This run uses the ASAP7 PDK with modified .lib files. The gates' delay, capacitance and power values were changed, so the results differ from those of the original ASAP7. The other PDK files (.lef, .gds, wire RC) are unchanged.

**src/rtl/change_dispense_ctrl.sv**
```systemverilog
// Change dispenser: greedy payout over five denominations with an ack handshake and timeout abort.
// Defining CHG_STATS_EN adds per-denomination payout counters and a fault-abort counter.

module change_dispense_ctrl #(
  parameter int unsigned ACK_TIMEOUT = 255,
  parameter int unsigned STOCK_W     = 8
) (
  input  logic               clk,
  input  logic               rst,
  input  logic               chg_valid,
  input  logic [15:0]        chg_amount,
  output logic               chg_ready,
  input  logic               stock_ld,
  input  logic [2:0]         stock_sel,
  input  logic [STOCK_W-1:0] stock_val,
  output logic               pay_valid,
  output logic [2:0]         pay_denom,
  input  logic               pay_ack,
  output logic               done,
  output logic               short,
  output logic               fault,
  output logic [15:0]        remainder,
  input  logic [2:0]         stat_sel,
  output logic [15:0]        stat_cnt
);

  localparam int unsigned N_DEN = 5;
  localparam int unsigned TO_W  = (ACK_TIMEOUT > 1) ? $clog2(ACK_TIMEOUT) : 1;
  localparam logic [TO_W-1:0] TO_LAST = TO_W'(ACK_TIMEOUT - 1);

  typedef enum logic [1:0] {IDLE, SELECT, ISSUE, FINISH} state_t;

  function automatic logic [15:0] den_val(input logic [2:0] idx);
    case (idx)
      3'd0:    den_val = 16'd100;
      3'd1:    den_val = 16'd50;
      3'd2:    den_val = 16'd20;
      3'd3:    den_val = 16'd10;
      default: den_val = 16'd5;
    endcase
  endfunction

  state_t             r_state;
  logic [STOCK_W-1:0] r_stock [N_DEN];
  logic [15:0]        r_rem;
  logic [TO_W-1:0]    r_to_cnt;
  logic               r_chg_ready;
  logic               r_pay_valid;
  logic [2:0]         r_pay_denom;
  logic               r_done;
  logic               r_short;
  logic               r_fault;
  logic [15:0]        r_remainder;

  logic               w_found;
  logic [2:0]         w_sel;
  logic [15:0]        w_stat;

  // Largest payable denomination = lowest index that fits and is in stock
  always_comb begin
    w_found = 1'b0;
    w_sel   = 3'd0;
    for (int i = 0; i < N_DEN; i++) begin
      if (!w_found && (r_stock[i] != '0) && (den_val(3'(i)) <= r_rem)) begin
        w_found = 1'b1;
        w_sel   = 3'(i);
      end
    end
  end

`ifdef CHG_STATS_EN
  logic [15:0] r_stat [N_DEN+1];

  always_comb begin
    w_stat = 16'd0;
    for (int i = 0; i < N_DEN + 1; i++) begin
      if (stat_sel == 3'(i)) w_stat = r_stat[i];
    end
  end
`else
  logic w_unused_stat;
  assign w_unused_stat = ^stat_sel;
  assign w_stat        = 16'd0;
`endif

  always_ff @(posedge clk) begin
    if (rst) begin
      r_state     <= IDLE;
      r_rem       <= 16'd0;
      r_to_cnt    <= '0;
      r_chg_ready <= 1'b1;
      r_pay_valid <= 1'b0;
      r_pay_denom <= 3'd0;
      r_done      <= 1'b0;
      r_short     <= 1'b0;
      r_fault     <= 1'b0;
      r_remainder <= 16'd0;
      for (int i = 0; i < N_DEN; i++) r_stock[i] <= '0;
`ifdef CHG_STATS_EN
      for (int i = 0; i < N_DEN + 1; i++) r_stat[i] <= 16'd0;
`endif
    end else begin
      // Completion fields are only meaningful during the done pulse
      r_done      <= 1'b0;
      r_short     <= 1'b0;
      r_fault     <= 1'b0;
      r_remainder <= 16'd0;
      case (r_state)
        IDLE: begin
          if (stock_ld) begin
            for (int i = 0; i < N_DEN; i++) begin
              if (stock_sel == 3'(i)) r_stock[i] <= stock_val;
            end
          end
          if (chg_valid) begin
            r_rem       <= chg_amount;
            r_chg_ready <= 1'b0;
            r_state     <= SELECT;
          end
        end
        SELECT: begin
          if (w_found) begin
            r_pay_valid <= 1'b1;
            r_pay_denom <= w_sel;
            r_to_cnt    <= '0;
            r_state     <= ISSUE;
          end else begin
            r_done      <= 1'b1;
            r_short     <= (r_rem != 16'd0);
            r_remainder <= r_rem;
            r_state     <= FINISH;
          end
        end
        ISSUE: begin
          if (pay_ack) begin
            for (int i = 0; i < N_DEN; i++) begin
              if ((r_pay_denom == 3'(i)) && (r_stock[i] != '0)) r_stock[i] <= r_stock[i] - STOCK_W'(1);
`ifdef CHG_STATS_EN
              if ((r_pay_denom == 3'(i)) && (r_stat[i] != 16'hFFFF)) r_stat[i] <= r_stat[i] + 16'd1;
`endif
            end
            r_rem       <= r_rem - den_val(r_pay_denom);
            r_pay_valid <= 1'b0;
            r_state     <= SELECT;
          end else if (r_to_cnt == TO_LAST) begin
            r_pay_valid <= 1'b0;
            r_done      <= 1'b1;
            r_fault     <= 1'b1;
            r_remainder <= r_rem;
            r_state     <= FINISH;
`ifdef CHG_STATS_EN
            if (r_stat[N_DEN] != 16'hFFFF) r_stat[N_DEN] <= r_stat[N_DEN] + 16'd1;
`endif
          end else begin
            r_to_cnt <= r_to_cnt + TO_W'(1);
          end
        end
        FINISH: begin
          r_chg_ready <= 1'b1;
          r_state     <= IDLE;
        end
        default: r_state <= IDLE;
      endcase
    end
  end

  assign chg_ready = r_chg_ready;
  assign pay_valid = r_pay_valid;
  assign pay_denom = r_pay_denom;
  assign done      = r_done;
  assign short     = r_short;
  assign fault     = r_fault;
  assign remainder = r_remainder;
  assign stat_cnt  = w_stat;

endmodule
```
**config.mk**
```make
export PLATFORM = asap7
export DESIGN_NAME = change_dispense_ctrl
export DESIGN_NICKNAME = d
export VERILOG_FILES = /design/src/rtl/change_dispense_ctrl.sv
export SDC_FILE = /design/constraint.sdc
export NUM_CORES = 1
export LEC_CHECK = 0
export BC_NLDM_LIB_FILES = /design/modified/asap7sc7p5t_AO_RVT_FF_nldm_211120.lib /design/modified/asap7sc7p5t_INVBUF_RVT_FF_nldm_220122.lib /design/modified/asap7sc7p5t_OA_RVT_FF_nldm_211120.lib /design/modified/asap7sc7p5t_SIMPLE_RVT_FF_nldm_211120.lib /design/modified/asap7sc7p5t_SEQ_RVT_FF_nldm_220123.lib
export BUFFER_PORTS_ARGS = -buffer_cell BUFx2_ASAP7_75t_R
export CORE_ASPECT_RATIO = 0.9
export CORE_MARGIN = 1
export CORE_UTILIZATION = 40
export CORNER = BC
export CTS_CLUSTER_DIAMETER = 20
export DETAILED_ROUTE_END_ITERATION = 10
export PLACE_DENSITY_LB_ADDON = 0.12
export SYNTH_ARGS = -nofsm -noshare
export SYNTH_HDL_FRONTEND = slang
export SYNTH_SLANG_ARGS = --single-unit
export TNS_END_PERCENT = 30
```
**constraint.sdc**
```tcl
# times in ps, capacitances in fF
create_clock -name clk -period 380 [get_ports clk]
set_input_delay 114 -clock clk [delete_from_list [all_inputs] [get_ports clk]]
set_output_delay 114 -clock clk [all_outputs]
set_load 3 [all_outputs]
```
**asap7_excerpts/config.mk**
```make
# Excerpt of asap7/config.mk
# The design's config.mk overrides what is set with ?=.
export DONT_USE_CELLS          = *x1p*_ASAP7* *xp*_ASAP7*
export DONT_USE_CELLS          += SDF* ICG*
export MIN_ROUTING_LAYER       ?= M2
export MIN_CLK_ROUTING_LAYER   ?= M4
export MAX_ROUTING_LAYER       ?= M7
```
**asap7_excerpts/tech.lef**
```lef
# Excerpt of asap7/lef/asap7_tech_1x_201209.lef
LAYER M1
  TYPE ROUTING ;
  DIRECTION VERTICAL ;
  PITCH 0.036 ;
  WIDTH 0.018 ;
END M1
LAYER M2
  TYPE ROUTING ;
  DIRECTION HORIZONTAL ;
  WIDTH 0.018 ;
  PITCH 0.045 0.036 ;
END M2
LAYER M3
  TYPE ROUTING ;
  DIRECTION VERTICAL ;
  PITCH 0.036 ;
  WIDTH 0.018 ;
END M3
LAYER M4
  TYPE ROUTING ;
  DIRECTION HORIZONTAL ;
  PITCH 0.048 ;
  WIDTH 0.024 ;
END M4
LAYER M5
  TYPE ROUTING ;
  DIRECTION VERTICAL ;
  PITCH 0.048 ;
  WIDTH 0.024 ;
END M5
LAYER M6
  TYPE ROUTING ;
  DIRECTION HORIZONTAL ;
  PITCH 0.064 ;
  WIDTH 0.032 ;
END M6
LAYER M7
  TYPE ROUTING ;
  DIRECTION VERTICAL ;
  PITCH 0.064 ;
  WIDTH 0.032 ;
  TYPE ROUTING ;
  DIRECTION VERTICAL ;
END M7
# Excerpt of asap7/lef/asap7sc7p5t_28_R_1x_220121a.lef
SITE asap7sc7p5t
  CLASS CORE ;
  SIZE 0.054 BY 0.270 ;
END asap7sc7p5t
```
**asap7_excerpts/setRC.tcl**
```tcl
# Excerpt of asap7/setRC.tcl
# Resistance in kohm and capacitance in fF, per um of wire. Final timing uses extracted values instead.
set_layer_rc -layer M2 -resistance 4.62311E-02 -capacitance 1.84542E-01
set_layer_rc -layer M3 -resistance 3.63251E-02 -capacitance 1.53955E-01
set_layer_rc -layer M4 -resistance 2.03083E-02 -capacitance 1.89434E-01
set_layer_rc -layer M5 -resistance 1.93005E-02 -capacitance 1.71593E-01
set_layer_rc -layer M6 -resistance 1.18619E-02 -capacitance 1.76146E-01
set_layer_rc -layer M7 -resistance 1.25311E-02 -capacitance 1.47030E-01
set_wire_rc -signal -resistance 3.23151E-02 -capacitance 1.73323E-01
set_wire_rc -clock -resistance 5.13971E-02 -capacitance 1.44549E-01
```
**asap7_excerpts/modified/cells.lib**
```liberty
/* modified .lib (not the original values) */
/* Excerpt of the modified library that the flow read. It holds, for a selection of cell families,
   the type with the most total area after synthesis of the first run. Some cells of the worst setup
   path after synthesis of the first run are included. Some of that path's arcs have their delay
   table, with only the index points near the path's slews and loads. Of an arc's conditions, only
   those that set its delay on the path are kept. Further tables are examples, with their first few
   index points only. Units and nominal conditions, the same in each file, are given once.
   Everything else is left out. */
/* /design/modified/asap7sc7p5t_AO_RVT_FF_nldm_211120.lib (modified) */
library (asap7sc7p5t_AO_RVT_FF_nldm_211120) {
  delay_model : table_lookup;
  capacitive_load_unit (1,ff);
  leakage_power_unit : "1pW";
  time_unit : "1ps";
  voltage_unit : "1V";
  nom_voltage : 0.77;
  lu_table_template (delay_template_7x7_x1) {
    variable_1 : input_net_transition;
    variable_2 : total_output_net_capacitance;
  }
  power_lut_template (power_template_7x7_x1) {
    variable_1 : input_transition_time;
    variable_2 : total_output_net_capacitance;
  }
  cell (AO21x1_ASAP7_75t_R) {
    area : 0.08748;
    leakage_power () {
      value : 41.0076;
    }
    pin (Y) {
      direction : output;
      function : "(A1 * A2) + (B)";
      timing () {
        related_pin : "B";
        timing_sense : positive_unate;
        timing_type : combinational;
        when : "(!A1 * A2)";
        cell_rise (delay_template_7x7_x1) {
          index_1 ("10, 20, 40");
          index_2 ("0.72, 1.44");
          values ( \
            "17.2744, 20.3501", \
            "20.3718, 23.5111", \
            "24.5206, 27.6736" \
          );
        }
        cell_fall (delay_template_7x7_x1) {
          index_1 ("20, 40");
          index_2 ("0.72, 1.44");
          values ( \
            "26.5564, 29.7777", \
            "31.2652, 34.6096" \
          );
        }
      }
      internal_power () {
        related_pin : "B";
        when : "(!A1 * !A2)";
        rise_power (power_template_7x7_x1) {
          index_1 ("5, 10, 20");
          index_2 ("0.72, 1.44, 2.88");
          values ( \
            "0.120826, 0.12651, 0.13144", \
            "0.115025, 0.119702, 0.124804", \
            "0.111628, 0.115867, 0.121256" \
          );
        }
      }
    }
    pin (A1) {
      direction : input;
      capacitance : 0.632408;
    }
    pin (A2) {
      direction : input;
      capacitance : 0.646856;
    }
    pin (B) {
      direction : input;
      capacitance : 0.647152;
    }
  }
  cell (AOI21x1_ASAP7_75t_R) {
    area : 0.11664;
    pin (Y) {
      direction : output;
      function : "(!A1 * !B) + (!A2 * !B)";
      timing () {
        related_pin : "A2";
        timing_sense : negative_unate;
        timing_type : combinational;
        cell_rise (delay_template_7x7_x1) {
          index_1 ("10, 20");
          index_2 ("0.36, 0.72");
          values ( \
            "11.3377, 12.8122", \
            "13.7166, 15.4534" \
          );
        }
      }
    }
    pin (A1) {
      direction : input;
      capacitance : 1.26459;
    }
    pin (A2) {
      direction : input;
      capacitance : 1.11157;
    }
    pin (B) {
      direction : input;
      capacitance : 1.26645;
    }
  }
}
/* /design/modified/asap7sc7p5t_INVBUF_RVT_FF_nldm_220122.lib (modified) */
library (asap7sc7p5t_INVBUF_RVT_FF_nldm_211120) {
  lu_table_template (delay_template_7x7_x1) {
    variable_1 : input_net_transition;
    variable_2 : total_output_net_capacitance;
  }
  power_lut_template (power_template_7x7_x1) {
    variable_1 : input_transition_time;
    variable_2 : total_output_net_capacitance;
  }
  cell (BUFx2_ASAP7_75t_R) {
    area : 0.0729;
    leakage_power () {
      value : 56.5361;
    }
    pin (Y) {
      direction : output;
      function : "A";
      timing () {
        related_pin : "A";
        timing_sense : positive_unate;
        timing_type : combinational;
        cell_fall (delay_template_7x7_x1) {
          index_1 ("5, 10, 20, 40");
          index_2 ("1.44, 2.88, 5.76, 11.52");
          values ( \
            "15.9402, 18.5705, 23.111, 31.372", \
            "17.8893, 20.5217, 25.0272, 33.2857", \
            "21.6087, 24.2515, 28.7603, 36.9685", \
            "27.2666, 30.0633, 34.7259, 43.0419" \
          );
        }
      }
      internal_power () {
        related_pin : "A";
        rise_power (power_template_7x7_x1) {
          index_1 ("5, 10, 20");
          index_2 ("1.44, 2.88");
          values ( \
            "0.211789, 0.221454", \
            "0.205449, 0.213865", \
            "0.200067, 0.205946" \
          );
        }
      }
    }
    pin (A) {
      direction : input;
      capacitance : 0.484715;
    }
  }
  cell (INVx1_ASAP7_75t_R) {
    area : 0.04374;
    leakage_power () {
      value : 19.2436;
    }
    pin (Y) {
      direction : output;
      function : "!A";
      timing () {
        related_pin : "A";
        timing_sense : negative_unate;
        timing_type : combinational;
        cell_rise (delay_template_7x7_x1) {
          index_1 ("5, 10");
          index_2 ("0.72, 1.44, 2.88");
          values ( \
            "10.2961, 14.2111, 21.8772", \
            "13.2261, 17.5448, 25.1764" \
          );
        }
      }
    }
    pin (A) {
      direction : input;
      capacitance : 0.642693;
    }
  }
}
/* /design/modified/asap7sc7p5t_OA_RVT_FF_nldm_211120.lib (modified) */
library (asap7sc7p5t_OA_RVT_FF_nldm_211120) {
  lu_table_template (delay_template_7x7_x1) {
    variable_1 : input_net_transition;
    variable_2 : total_output_net_capacitance;
  }
  cell (OA21x2_ASAP7_75t_R) {
    area : 0.10206;
    leakage_power () {
      value : 43.8054;
    }
    pin (Y) {
      direction : output;
      function : "(A1 * B) + (A2 * B)";
    }
    pin (A1) {
      direction : input;
      capacitance : 0.674009;
    }
    pin (A2) {
      direction : input;
      capacitance : 0.706854;
    }
    pin (B) {
      direction : input;
      capacitance : 0.69359;
    }
  }
  cell (OA33x2_ASAP7_75t_R) {
    area : 0.1458;
    pin (Y) {
      direction : output;
      function : "(A1 * B1) + (A1 * B2) + (A1 * B3) + (A2 * B1) + (A2 * B2) + (A2 * B3) + (A3 * B1) + (A3 * B2) + (A3 * B3)";
      timing () {
        related_pin : "A3";
        timing_sense : positive_unate;
        timing_type : combinational;
        when : "(!A1 * !A2 * B1 * B2 * B3)";
        cell_fall (delay_template_7x7_x1) {
          index_1 ("20, 40");
          index_2 ("1.44, 2.88");
          values ( \
            "47.5851, 52.0963", \
            "56.4997, 61.0281" \
          );
        }
      }
    }
    pin (A1) {
      direction : input;
      capacitance : 0.630599;
    }
    pin (A2) {
      direction : input;
      capacitance : 0.598854;
    }
    pin (A3) {
      direction : input;
      capacitance : 0.668761;
    }
    pin (B1) {
      direction : input;
      capacitance : 0.667992;
    }
    pin (B2) {
      direction : input;
      capacitance : 0.646819;
    }
    pin (B3) {
      direction : input;
      capacitance : 0.707284;
    }
  }
}
/* /design/modified/asap7sc7p5t_SIMPLE_RVT_FF_nldm_211120.lib (modified) */
library (asap7sc7p5t_SIMPLE_RVT_FF_nldm_250407) {
  lu_table_template (delay_template_7x7) {
    variable_1 : input_net_transition;
    variable_2 : total_output_net_capacitance;
  }
  cell (AND3x1_ASAP7_75t_R) {
    area : 0.08748;
    cell_leakage_power : 38.6894;
    leakage_power () {
      value : 38.6894;
    }
    pin (Y) {
      direction : output;
      function : "(A * B * C)";
    }
    pin (A) {
      direction : input;
      capacitance : 0.522658;
    }
    pin (B) {
      direction : input;
      capacitance : 0.489958;
    }
    pin (C) {
      direction : input;
      capacitance : 0.516334;
    }
  }
  cell (AND4x1_ASAP7_75t_R) {
    area : 0.10206;
    pin (Y) {
      direction : output;
      function : "(A * B * C * D)";
      timing () {
        related_pin : "B";
        timing_sense : positive_unate;
        timing_type : combinational;
        cell_fall (delay_template_7x7) {
          index_1 ("10, 20");
          index_2 ("0.72, 1.44");
          values ( \
            "19.6258, 22.6157", \
            "23.8446, 26.9144" \
          );
        }
      }
    }
    pin (A) {
      direction : input;
      capacitance : 0.526072;
    }
    pin (B) {
      direction : input;
      capacitance : 0.491087;
    }
    pin (C) {
      direction : input;
      capacitance : 0.489689;
    }
    pin (D) {
      direction : input;
      capacitance : 0.504045;
    }
  }
  cell (NAND2x1_ASAP7_75t_R) {
    area : 0.08748;
    cell_leakage_power : 38.7021;
    leakage_power () {
      value : 38.7021;
    }
    pin (Y) {
      direction : output;
      function : "(!A) + (!B)";
      timing () {
        related_pin : "A";
        timing_sense : negative_unate;
        timing_type : combinational;
        cell_rise (delay_template_7x7) {
          index_1 ("5, 10, 20");
          index_2 ("0.72, 1.44, 2.88");
          values ( \
            "8.14269, 10.2451, 14.3318", \
            "9.86368, 11.9786, 16.0931", \
            "12.909, 15.4254, 19.7022" \
          );
        }
      }
    }
    pin (A) {
      direction : input;
      capacitance : 1.01424;
    }
    pin (B) {
      direction : input;
      capacitance : 1.01572;
    }
  }
  cell (NOR2x1_ASAP7_75t_R) {
    area : 0.08748;
    cell_leakage_power : 28.4412;
    leakage_power () {
      value : 28.4412;
    }
    pin (Y) {
      direction : output;
      function : "(!A * !B)";
      timing () {
        related_pin : "A";
        timing_sense : negative_unate;
        timing_type : combinational;
        cell_rise (delay_template_7x7) {
          index_1 ("5, 10, 20");
          index_2 ("0.72, 1.44, 2.88");
          values ( \
            "8.58054, 10.9695, 15.642", \
            "10.1218, 12.587, 17.2829", \
            "12.1074, 15.0466, 20.2645" \
          );
        }
      }
    }
    pin (A) {
      direction : input;
      capacitance : 0.99139;
    }
    pin (B) {
      direction : input;
      capacitance : 1.00481;
    }
  }
  cell (OR3x1_ASAP7_75t_R) {
    area : 0.08748;
    cell_leakage_power : 56.0612;
    leakage_power () {
      value : 56.0612;
    }
    pin (Y) {
      direction : output;
      function : "(A) + (B) + (C)";
    }
    pin (A) {
      direction : input;
      capacitance : 0.529493;
    }
    pin (B) {
      direction : input;
      capacitance : 0.496681;
    }
    pin (C) {
      direction : input;
      capacitance : 0.523477;
    }
  }
  cell (OR5x1_ASAP7_75t_R) {
    area : 0.11664;
    pin (Y) {
      direction : output;
      function : "(A) + (B) + (C) + (D) + (E)";
      timing () {
        related_pin : "E";
        timing_sense : positive_unate;
        timing_type : combinational;
        cell_fall (delay_template_7x7) {
          index_1 ("10, 20, 40");
          index_2 ("0.72, 1.44");
          values ( \
            "53.044, 58.2382", \
            "55.4292, 60.6275", \
            "59.3286, 64.5512" \
          );
        }
      }
    }
    pin (A) {
      direction : input;
      capacitance : 0.459545;
    }
    pin (B) {
      direction : input;
      capacitance : 0.423207;
    }
    pin (C) {
      direction : input;
      capacitance : 0.421584;
    }
    pin (D) {
      direction : input;
      capacitance : 0.421913;
    }
    pin (E) {
      direction : input;
      capacitance : 0.454936;
    }
  }
  cell (TIELOx1_ASAP7_75t_R) {
    area : 0.04374;
    cell_leakage_power : 0.901114;
    leakage_power () {
      value : 0.901114;
    }
    pin (L) {
      direction : output;
      function : "0";
    }
  }
  cell (XNOR2x2_ASAP7_75t_R) {
    area : 0.16038;
    cell_leakage_power : 72.5516;
    leakage_power () {
      value : 72.5516;
    }
    pin (Y) {
      direction : output;
      function : "(A * B) + (!A * !B)";
      timing () {
        related_pin : "A";
        timing_sense : non_unate;
        timing_type : combinational;
        cell_rise (delay_template_7x7) {
          index_1 ("5, 10");
          index_2 ("1.44, 2.88, 5.76");
          values ( \
            "40.6412, 45.0853, 53.0641", \
            "42.9058, 47.3605, 55.3312" \
          );
        }
      }
    }
    pin (A) {
      direction : input;
      capacitance : 1.11471;
    }
    pin (B) {
      direction : input;
      capacitance : 1.04477;
    }
  }
}
/* /design/modified/asap7sc7p5t_SEQ_RVT_FF_nldm_220123.lib (modified) */
library (asap7sc7p5t_SEQ_RVT_FF_nldm_220123) {
  lu_table_template (delay_template_7x7) {
    variable_1 : input_net_transition;
    variable_2 : total_output_net_capacitance;
  }
  power_lut_template (passive_power_template_7x1) {
    variable_1 : input_transition_time;
  }
  cell (DFFHQNx1_ASAP7_75t_R) {
    area : 0.2916;
    leakage_power () {
      value : 72.335;
    }
    pin (QN) {
      direction : output;
      function : "IQN";
      timing () {
        related_pin : "CLK";
        timing_sense : non_unate;
        timing_type : rising_edge;
        cell_rise (delay_template_7x7) {
          index_1 ("5, 10, 20");
          index_2 ("0.72, 1.44, 2.88");
          values ( \
            "50.6324, 55.6293, 63.7993", \
            "52.9917, 57.929, 66.1083", \
            "56.8376, 61.8375, 70.006" \
          );
        }
      }
    }
    pin (CLK) {
      direction : input;
      capacitance : 0.51157;
      internal_power () {
        when : "(!D * !QN)";
        fall_power (passive_power_template_7x1) {
          index_1 ("5, 10");
          values ( \
            "0.554753, 0.550275" \
          );
        }
      }
    }
    pin (D) {
      direction : input;
      capacitance : 0.608923;
    }
    ff (IQN,IQNN) {
      clocked_on : "CLK";
      next_state : "!D";
    }
  }
}
```
# results with the modified .lib
The excerpt's cells in the synthesized netlist of the first run
- instances and area (cell ; count ; area (µm²)):
    DFFHQNx1 ; 90 ; 26.244
    AO21x1 ; 90 ; 7.873
    BUFx2 ; 60 ; 4.374
    OA21x2 ; 40 ; 4.082
    NOR2x1 ; 45 ; 3.937
    AND3x1 ; 39 ; 3.412
    OR3x1 ; 26 ; 2.274
    AOI21x1 ; 18 ; 2.100
    INVx1 ; 46 ; 2.012
    NAND2x1 ; 23 ; 2.012
    XNOR2x2 ; 9 ; 1.443
    AND4x1 ; 13 ; 1.327
    OR5x1 ; 3 ; 0.350
    OA33x2 ; 1 ; 0.146
    TIELOx1 ; 1 ; 0.044
    other types (28) ; 156 ; 20.412
    total ; 660 ; 82.042

Cell delays on the worst setup path before layout of the first run
Ideal clock, no wire load.
- path type: input port to flip-flop
- arrival at the input port: 114.0 ps
- arcs (cell ; timing arc ; transitions ; slew at the input (ps) ; fanout ; output load (fF) ; cell delay (ps)):
    BUFx2 ; A -> Y ; fall -> fall ; 0.0 ; 8 ; 4.33 ; 18.9
    OR5x1 ; E -> Y ; fall -> fall ; 16.5 ; 1 ; 0.48 ; 52.9
    BUFx2 ; A -> Y ; fall -> fall ; 17.1 ; 6 ; 5.56 ; 27.4
    OA33x2 ; A3 -> Y ; fall -> fall ; 20.1 ; 1 ; 0.48 ; 44.6
    AND4x1 ; B -> Y ; fall -> fall ; 14.6 ; 1 ; 0.58 ; 21.0
    BUFx3 ; A -> Y ; fall -> fall ; 9.0 ; 8 ; 4.99 ; 20.3
    BUFx2 ; A -> Y ; fall -> fall ; 13.7 ; 10 ; 7.06 ; 28.3
    AO21x1 ; B -> Y ; fall -> fall ; 24.4 ; 1 ; 1.11 ; 29.3
    AOI21x1 ; A2 -> Y ; fall -> rise ; 14.4 ; 1 ; 0.64 ; 13.6
    AO21x1 ; B -> Y ; rise -> rise ; 22.9 ; 1 ; 0.61 ; 20.5
- arrival: 390.9 ps
- required time: 357.3 ps
- setup slack: -33.6 ps

# results with the modified .lib
==> results of run 1 <==
per-stage QoR:
| stage | total power, mW | instances | worst slack [ps] | TNS, ps | hold slack [ps] |
|---|---|---|---|---|---|
| final | 0.9735 | 899 | 10.63 | 0 | 58.01 |
| after global routing | 1.006 | 899 | -1.361 | -2.395 | 61.40 |
| after CTS | 0.9683 | 894 | 0.4940 | 0 | 58.37 |
| after floorplan | 0.6564 | 675 | -4.201 | -100.2 | 52.92 |
| after detailed placement | 0.7549 | 878 | -29.65 | -955.4 | 56.53 |
| after global placement | 0.7518 | 878 | -28.50 | -886.0 | 55.03 |
power by group through the flow:
stage / Sequential (mW) / Combinational, mW / Clock [mW]
2_1_floorplan: 0.326 / 0.330 / 0
3_3_place_gp: 0.326 / 0.426 / 0
3_5_place_dp: 0.326 / 0.429 / 0
4_1_cts: 0.315 / 0.431 / 0.223
5_1_grt: 0.316 / 0.457 / 0.233
6_report: 0.315 / 0.440 / 0.219
cells in the final DEF, fill, tap and decap left out, drive strengths merged:
cell,count
NAND2,23
AOI211,7
OR3,26
OR2,6
BUF,191
AO31,1
DFFHQN,90
OAI22,2
TIELO,16
NOR3,6
AND2,27
OA33,1
NOR2,55
OA21,40
OAI21,6
AO32,22
INV,54
AND4,15
AND5,12
AO22,5
XOR2,5
XNOR2,10
OA31,6
AO211,2
AO221,3
AOI21,18
OA211,13
AND3,39
AO21,90
OR4,3
AOI22,1
OR5,3
AO33,1
registers in the layout (all words and copies together) (netlist names):
register   flops
r_rem         16
pay_valid      1
r_to_cnt       8
remainder     16
short          1
pay_denom      3
fault          1
chg_ready      1
r_state        2
r_stock       40
done           1
cell type report:
type | count | area, um^2
Fill cell | 1067 | 105.4
Multi-Input combinational cell | 448 | 48.22
Sequential cell | 90 | 26.27
Timing Repair Buffer | 180 | 15.88
Tap cell | 100 | 2.916
Inverter | 49 | 2.231
Clock buffer | 11 | 1.312
Tie cell | 16 | 0.6998
Clock inverter | 5 | 0.4520
cells by family after synthesis:
kind of cell | count (synthesis)
simple gates | 215
compound gates | 218
other cells | 1
flops | 90
buf+inv | 121
xor+xnor | 15
layer usage:
layer | vias to the layer above | share of wire (%)
M2 | 3489 | 44
M1 | 2576 | -
M4 | 41 | 7.6
M7 | - | 0
M6 | 0 | 0
M5 | 0 | 2.1
M3 | 319 | 47
critical path, cell delays in order (launching register included):
cell and delay [ps]:
DFFHQNx1 61, BUFx3 27, OA21x2 33, OR3x1 36, AO33x2 46, AO221x2 47
AND3x1 28, BUFx6f 20, AOI211x1 18, OA31x2 43
worst max path at each step:
stage                           to  slack [ps]  cells past startpoint
finish                   r_rem[14]          11                      9
global route         remainder[15]          -1                      8
CTS                       r_rem[9]         0.5                      9
detailed placement  r_stock[0][21]         -30                      9
global placement    r_stock[0][21]         -28                      9
floorplan           r_stock[0][21]          -4                     10
timing repair:
| action | CTS | global route |
|---|---|---|
| setup endpoints to repair | 0 | 23 |
| setup buffers | 0 | 4 |
| gates resized for setup | 0 | 7 |
==> impl_metrics.py, run 1 <==
metrics = {
    "pwr": {
        "intPower_mw": 0.6194,
        "p_comb_share_pct": 45.2,
        "p_sw_share_pct": 36.37,
        "clock_power_share_pct": 22.5,
        "power.density_nw_per_um2": 9936,
        "total_leakage_power_nw": 37.78,
        "irDropWorstVdd_mv": 3.153,
        "seqPwrFrac_pct": 32.3,
        "power_switching_mw": 0.3541,
    },
    "min_path": {
        "hold_depth": 1,
        "hold_path.startpoint": "r_stock[0][11]",
        "min_to": "r_stock[0][11]",
        "hold_path_class": "flop to flop",
    },
    "clocking": {
        "cts.sinks": 90,
        "cts_buffers": 9,
        "insertion_delay_ps": 59,
        "clk_pin_slew_ps": 25,
        "cts_tree": "built",
        "cts.path.max_buffers": 2,
        "htreeDepth": 3,
        "cts_hold_buf": 0,
        "root_buffer": "BUFx4",
    },
    "synth": {
        "synth_comb_area_leader": "compound AO/OA/AOI/OAI gates",
        "synth.cell_area_um2": 82.04,
        "ys_warn_count": 1,
        "ys.flop_type": "DFFHQNx1",
        "ys_types": 43,
        "synth-xor-area-share_pct": 2.950,
        "synth-compound-area-share_pct": 29.13,
        "synthCells": 660,
        "yosysTopAreaCellShare_pct": 31.99,
        "ys_ff_latch": 90,
        "synth.largest_area_cell": "DFFHQNx1",
        "synth_fa_ha_area_share_pct": 0,
        "async_reset_ff_share_pct": 0,
        "yosys-top-cells-count": "AO21x1, DFFHQNx1, BUFx2",
        "yosysSeqAreaShare_pct": 31.99,
        "synth_area_leaders": "DFFHQNx1, AO21x1, BUFx2",
        "syn_avg_cell_area_um2": 0.1243,
        "yosys.area_share.simple_pct": 26.12,
    },
    "routing": {
        "vias_per_cell": 7.147,
        "dr_wl_m3_um": 849,
        "dr.pass1.iters": 6,
        "ant_nets": 0,
        "wl_per_cell_um": 2.026,
        "initialDrtViolationCount": 199,
        "vias": 6425,
        "wl_m4_um": 138,
        "drc": 0,
        "finalWirelength_um": 1821,
        "wl_m2_um": 795,
    },
    "global_routing": {
        "grt_usage_pct": 8.336,
        "m4_usage_pct": 2.359,
        "m2_usage_pct": 20.86,
        "grt_pass1_wl_um": 2889,
        "grt_pass1_vias": 5963,
        "gr-max-usage-layer": "M2",
        "overflow": 0,
        "grt_max_degree": 24,
        "use_m3_pct": 15.61,
    },
    "cells_and_area": {
        "n_antenna_cell": 0,
        "area_delta_synth_final_pct": 19.42,
        "fin_area_um2": 97.98,
        "final_layout_size_suffix_gt1_share_pct": 42.18,
        "utilization_pct": 48.17,
        "nets": 829,
    },
    "setup_path": {
        "end_kind": "flop",
        "startpoint_type": "flop",
        "r2r-start": "pay_denom[0]",
        "rrSetupSlack_ps": 11,
        "cp-startpoint": "pay_denom[0]",
        "worstPathMaxFanout": 7,
        "critPathKind": "flop to flop",
        "rr_endpoint": "r_rem[14]",
        "crit_arrival_ps": 418,
        "reg2reg_depth": 9,
        "cp.required_ps": 429,
    },
    "placement": {
        "hpwl_um": 1381,
        "portBuffers": 55,
        "place_area_um2": 95.62,
        "gp_congestion": 0.5638,
    },
    "floorplan": {
        "die_h_um": 15.59,
        "core_area_um2": 203.4,
        "io_pins": 75,
        "fp.dieW_um": 17.10,
        "row_count": 50,
        "dieArea_um2": 266.5,
        "start_util_pct": 40.34,
    },
    "sta": {
        "skew_ps": 4.643,
        "min_period_ps": 369.4,
        "maxSlewHeadroom_pct": 77.56,
        "max_slew.worst_pin.slew_ps": 71.81,
        "hold_viol_final": 0,
        "maxSlewViolCount": 0,
        "fmax_mhz": 2707,
        "setup_viol": 0,
        "rsz0062_at_grt": "yes",
        "min_period_over_period_pct": 97.20,
    },
    "flow_run": {
        "maxCapViolations": 0,
    },
    "outcome": {
        "status": "finished, final reports clean",
    },
}
No activity file was read; power rests on OpenSTA's default activity.
==> inputs of run 2 (changes only) <==
--- a/config.mk
+++ b/config.mk
@@ -14,6 +14,7 @@
 export CTS_CLUSTER_DIAMETER = 20
 export DETAILED_ROUTE_END_ITERATION = 10
 export PLACE_DENSITY_LB_ADDON = 0.12
+export RECOVER_POWER = 25
 export SYNTH_ARGS = -nofsm -noshare
 export SYNTH_HDL_FRONTEND = slang
 export SYNTH_SLANG_ARGS = --single-unit
# results with the modified .lib
==> impl_metrics.py, run 2 (same netlist as run 1, synthesis figures left out) <==
metrics = {
    "placement": {
        "place_area_um2": 95.62,
        "portBuffers": 55,
        "hpwl_um": 1381,
        "gp_congestion": 0.5638,
    },
    "cells_and_area": {
        "nets": 829,
        "n_antenna_cell": 0,
        "final_common_cell": "BUFx3",
        "final_layout_size_suffix_gt1_share_pct": 42.18,
        "area_delta_synth_final_pct": 19.41,
        "seq_area_um2": 26.27,
        "top_register": "r_stock",
        "multi_input_area_um2": 48.22,
        "fillCellCount": 1067,
        "fin_area_um2": 97.96,
        "largest_register_ffs": 40,
        "final_cell_mix": "BUFx3, AO21x1, DFFHQNx1, BUFx2, INVx1",
    },
    "pwr": {
        "power_mw": 0.9735,
        "power.density_nw_per_um2": 9938,
        "irDropWorstVdd_mv": 3.155,
        "total_leakage_power_nw": 37.76,
    },
    "floorplan": {
        "start_util_pct": 40.34,
        "fp.dieW_um": 17.10,
        "io_pins": 75,
        "core_area_um2": 203.4,
        "dieArea_um2": 266.5,
        "row_count": 50,
        "die_h_um": 15.59,
    },
    "clocking": {
        "cts_buffers": 9,
        "root_buffer": "BUFx4",
        "cts.path.max_buffers": 2,
        "cts_hold_buf": 0,
        "htreeDepth": 3,
        "cts_tree": "built",
        "clk_pin_slew_ps": 25,
        "insertion_delay_ps": 59,
        "cts.sinks": 90,
    },
    "global_routing": {
        "grt_max_degree": 24,
        "overflow": 0,
        "grt_pass1_vias": 5963,
        "grt_pass1_wl_um": 2889,
        "grt_usage_pct": 8.336,
    },
    "sta": {
        "maxSlewViolCount": 0,
        "min_period_over_period_pct": 97.23,
        "hold_viol_final": 0,
        "maxSlewHeadroom_pct": 77.56,
        "min_period_ps": 369.5,
        "max_slew.worst_pin.slew_ps": 71.81,
        "skew_ps": 4.643,
        "setup_viol": 0,
        "rsz0062_at_grt": "yes",
        "fmax_mhz": 2707,
    },
    "setup_path": {
        "startpoint_type": "flop",
        "worst-path-buf-inv": 2,
        "cp.required_ps": 429,
        "worst_path_largest_cell_delay_ps": 61,
        "end_kind": "flop",
        "worstPathCellList": "BUFx3, OA21x2, OR3x1, AO33x2, AO221x2, AND3x1, BUFx6f, AOI211x1, OA31x2",
        "crit_arrival_ps": 418,
        "path_delay_family": "compound AO/OA/AOI/OAI gates",
        "cp_slowest_cell": "DFFHQNx1",
        "worstPathMaxFanout": 7,
        "critPathKind": "flop to flop",
    },
    "outcome": {
        "status": "finished, final reports clean",
    },
    "min_path": {
        "hold_path_class": "flop to flop",
    },
    "routing": {
        "dr.pass1.iters": 6,
        "drc": 0,
        "finalWirelength_um": 1820,
        "vias": 6417,
        "initialDrtViolationCount": 199,
        "ant_nets": 0,
        "wl_per_cell_um": 2.024,
        "vias_per_cell": 7.138,
    },
    "flow_run": {
        "maxCapViolations": 0,
    },
}
## run 2: cell types whose count changed in the layout (fill, tap and decap cells not counted)
cell,previous run,this run
BUFx2,56,57
BUFx3,108,107
## run 2: area by class of cell
cell class | count | share of cell area (%)
Timing Repair Buffer | 180 | 16.19
Tie cell | 16 | 0.7144
Clock buffer | 11 | 1.339
Multi-Input combinational cell | 448 | 49.22
Tap cell | 100 | 2.977
Clock inverter | 5 | 0.4614
Inverter | 49 | 2.277
Sequential cell | 90 | 26.82
## run 2: worst paths after layout
kind | startpoint | to | slack, ps | cells after the start
hold reg to reg | r_stock[0][11] | r_stock[0][11] | 58 | 1
setup reg to reg | pay_denom[0] | r_rem[14] | 11 | 9
hold / removal | r_stock[0][11] | r_stock[0][11] | 58 | 1
setup / recovery | pay_denom[0] | r_rem[14] | 11 | 9
## run 2: layer usage
metal,global-route usage (%),wire length (um)
M3,15.61,847
M7,0,0
M5,1.872,38
M2,20.86,794
M4,2.359,140
M6,0,0
## run 2: worst register-to-register path, stage delays in order (launching register included)
cell and delay (ps):
DFFHQNx1 61, BUFx3 27, OA21x2 34, OR3x1 36, AO33x2 46, AO221x2 48
AND3x1 29, BUFx6f 20, AOI211x1 18, OA31x2 43
## run 2: through the flow
stage | util (%) | hold WS [ps] | worst slack [ps] | instances | setup TNS (ps)
CTS | 47.88 | 58.37 | 0.4940 | 894 | 0
detailed placement | 47.01 | 56.53 | -29.65 | 878 | -955.4
global route | 48.16 | 61.40 | -1.361 | 899 | -2.395
finish | 48.16 | 58.01 | 10.52 | 899 | 0
global placement | 47.01 | 55.03 | -28.50 | 878 | -886.0
floorplan | - | 52.92 | -4.201 | 675 | -100.2
## run 2: power by group
part / internal [mW] / leakage, nW / switching [mW] / total [mW]
Clock: 0.0865 / 0.888 / 0.133 / 0.219
Combinational: 0.235 / 29.8 / 0.205 / 0.440
Sequential: 0.298 / 7.10 / 0.0168 / 0.315
## run 2: timing repair
action / in CTS / in global routing
resized for setup: 0 / 7
setup buffers: 0 / 4
setup endpoints to repair: 0 / 23
==> inputs of run 3 (changes only) <==
--- a/config.mk
+++ b/config.mk
@@ -15,6 +15,7 @@
 export DETAILED_ROUTE_END_ITERATION = 10
 export PLACE_DENSITY_LB_ADDON = 0.12
 export RECOVER_POWER = 25
+export REMOVE_ABC_BUFFERS = 1
 export SYNTH_ARGS = -nofsm -noshare
 export SYNTH_HDL_FRONTEND = slang
 export SYNTH_SLANG_ARGS = --single-unit
# results with the modified .lib
==> impl_metrics.py, run 3 (same netlist as run 1, synthesis figures left out) <==
metrics = {
    "sta": {
        "rsz0062_at_grt": "yes",
        "hold_viol_final": 0,
        "holdWs_ps": 68.26,
        "timing.setup.tns_ps": 0,
        "maxSlewHeadroom_pct": 75.30,
        "setup_viol": 0,
        "fmax_mhz": 2654,
        "maxSlewViolCount": 0,
        "max_slew.worst_pin.slew_ps": 79.03,
        "min_period_over_period_pct": 99.14,
        "skew_ps": 4.581,
        "min_period_ps": 376.7,
    },
    "placement": {
        "portBuffers": 55,
        "gp_congestion": 0.5627,
        "hpwl_um": 1351,
        "dp.cells": 866,
        "place_area_um2": 93.97,
    },
    "pwr": {
        "power_mw": 0.9733,
        "power.density_nw_per_um2": 10030,
        "total_leakage_power_nw": 36.99,
        "irDropWorstVdd_mv": 2.851,
    },
    "outcome": {
        "status": "finished, final reports clean",
    },
    "cells_and_area": {
        "largest_register_ffs": 40,
        "top_register": "r_stock",
        "final_layout_size_suffix_gt1_share_pct": 40.97,
        "nets": 816,
        "n_antenna_cell": 0,
        "final_cell_mix": "BUFx3, AO21x1, DFFHQNx1, BUFx2, INVx1",
        "fin_area_um2": 97.04,
        "fillCellCount": 1042,
        "area_delta_synth_final_pct": 18.29,
        "stdcell_count": 886,
        "final_common_cell": "BUFx3",
    },
    "routing": {
        "vias": 6379,
        "wl_m4_um": 132,
        "ant_nets": 0,
        "drc": 0,
        "wl_m2_um": 791,
        "finalWirelength_um": 1804,
        "wl_per_cell_um": 2.036,
        "dr.pass1.iters": 4,
        "initialDrtViolationCount": 150,
        "vias_per_cell": 7.200,
        "dr_wl_m3_um": 831,
    },
    "clocking": {
        "cts.sinks": 90,
        "root_buffer": "BUFx4",
        "clk_pin_slew_ps": 27,
        "cts_tree": "built",
        "cts.path.max_buffers": 2,
        "htreeDepth": 3,
        "cts_buffers": 9,
        "insertion_delay_ps": 60,
        "cts_hold_buf": 0,
    },
    "setup_path": {
        "crit_arrival_ps": 424,
        "critPathKind": "flop to flop",
        "cp.required_ps": 428,
        "startpoint_type": "flop",
        "end_kind": "flop",
        "rrSetupSlack_ps": 3,
        "worstPathMaxFanout": 6,
    },
    "global_routing": {
        "grt_max_degree": 24,
        "grt_usage_pct": 8.197,
        "grt_pass1_vias": 5914,
        "grt_pass1_wl_um": 2829,
        "overflow": 0,
    },
    "floorplan": {
        "core_area_um2": 203.4,
        "start_util_pct": 40.34,
        "io_pins": 75,
        "die_h_um": 15.59,
        "fp.dieW_um": 17.10,
        "dieArea_um2": 266.5,
        "row_count": 50,
    },
    "flow_run": {
        "maxCapViolations": 0,
    },
    "min_path": {
        "hold_path_class": "flop to flop",
    },
}
## run 3: critical path, stage by stage (launching register included)
cell      delay (ps)
DFFHQNx2          82
BUFx3             29
AO21x1            27
OA211x2           41
OR3x1             36
OA21x2            35
AND3x2            31
BUFx3             21
AOI211x1          18
OA31x2            42
## run 3: metrics by stage
stage | util, % | setup slack [ps]
final | 47.71 | 3.264
after global routing | 47.71 | -5.049
after CTS | 47.48 | 0.3674
after detailed placement | 46.20 | -42.47
after global placement | 46.20 | -41.81
after floorplan | - | -123.8
## run 3: what timing repair did
item / in CTS / in global routing
gates cloned: 0 / 1
pin swaps: 2 / 5
gates resized for setup: 4 / 8
setup buffers: 2 / 1
setup endpoints to repair: 15 / 21
## run 3: routing by layer
| metal | track usage [%] | up-vias | share of wire, % |
|---|---|---|---|
| M4 | 2.598 | 52 | 7.3 |
| M6 | 0 | 0 | 0 |
| M1 | - | 2548 | - |
| M3 | 15.58 | 278 | 46 |
| M2 | 20.11 | 3501 | 44 |
| M7 | 0 | - | 0 |
| M5 | 1.750 | 0 | 2.7 |
## run 3: path summary, 6_finish.rpt
kind / startpoint / end / depth (start not counted)
min reg2reg: r_stock[0][11] / r_stock[0][11] / 2
max: r_rem[2] / r_rem[14] / 9
min: r_stock[0][11] / r_stock[0][11] / 2
max reg2reg: r_rem[2] / r_rem[14] / 9
## run 3: power breakdown
group / leakage, nW / switching, mW / total (mW) / internal (mW)
clock: 0.903 / 0.137 / 0.222 / 0.0853
combinational: 29.0 / 0.202 / 0.435 / 0.233
sequential: 7.08 / 0.0184 / 0.316 / 0.298
total: 37.0 / 0.357 / 0.973 / 0.617
## run 3: layout make-up
| cell class | instances | area (um^2) | area share [%] |
|---|---|---|---|
| clock buffers | 10 | 1.239 | 1.277 |
| clock inverters | 6 | 0.9623 | 0.9916 |
| inverters | 49 | 2.202 | 2.269 |
| multi-input cells | 448 | 48.17 | 49.64 |
| flip-flops and latches | 90 | 26.26 | 27.06 |
| well taps | 100 | 2.916 | 3.005 |
| tie cells | 16 | 0.6998 | 0.7212 |
| repair buffers | 167 | 14.59 | 15.04 |
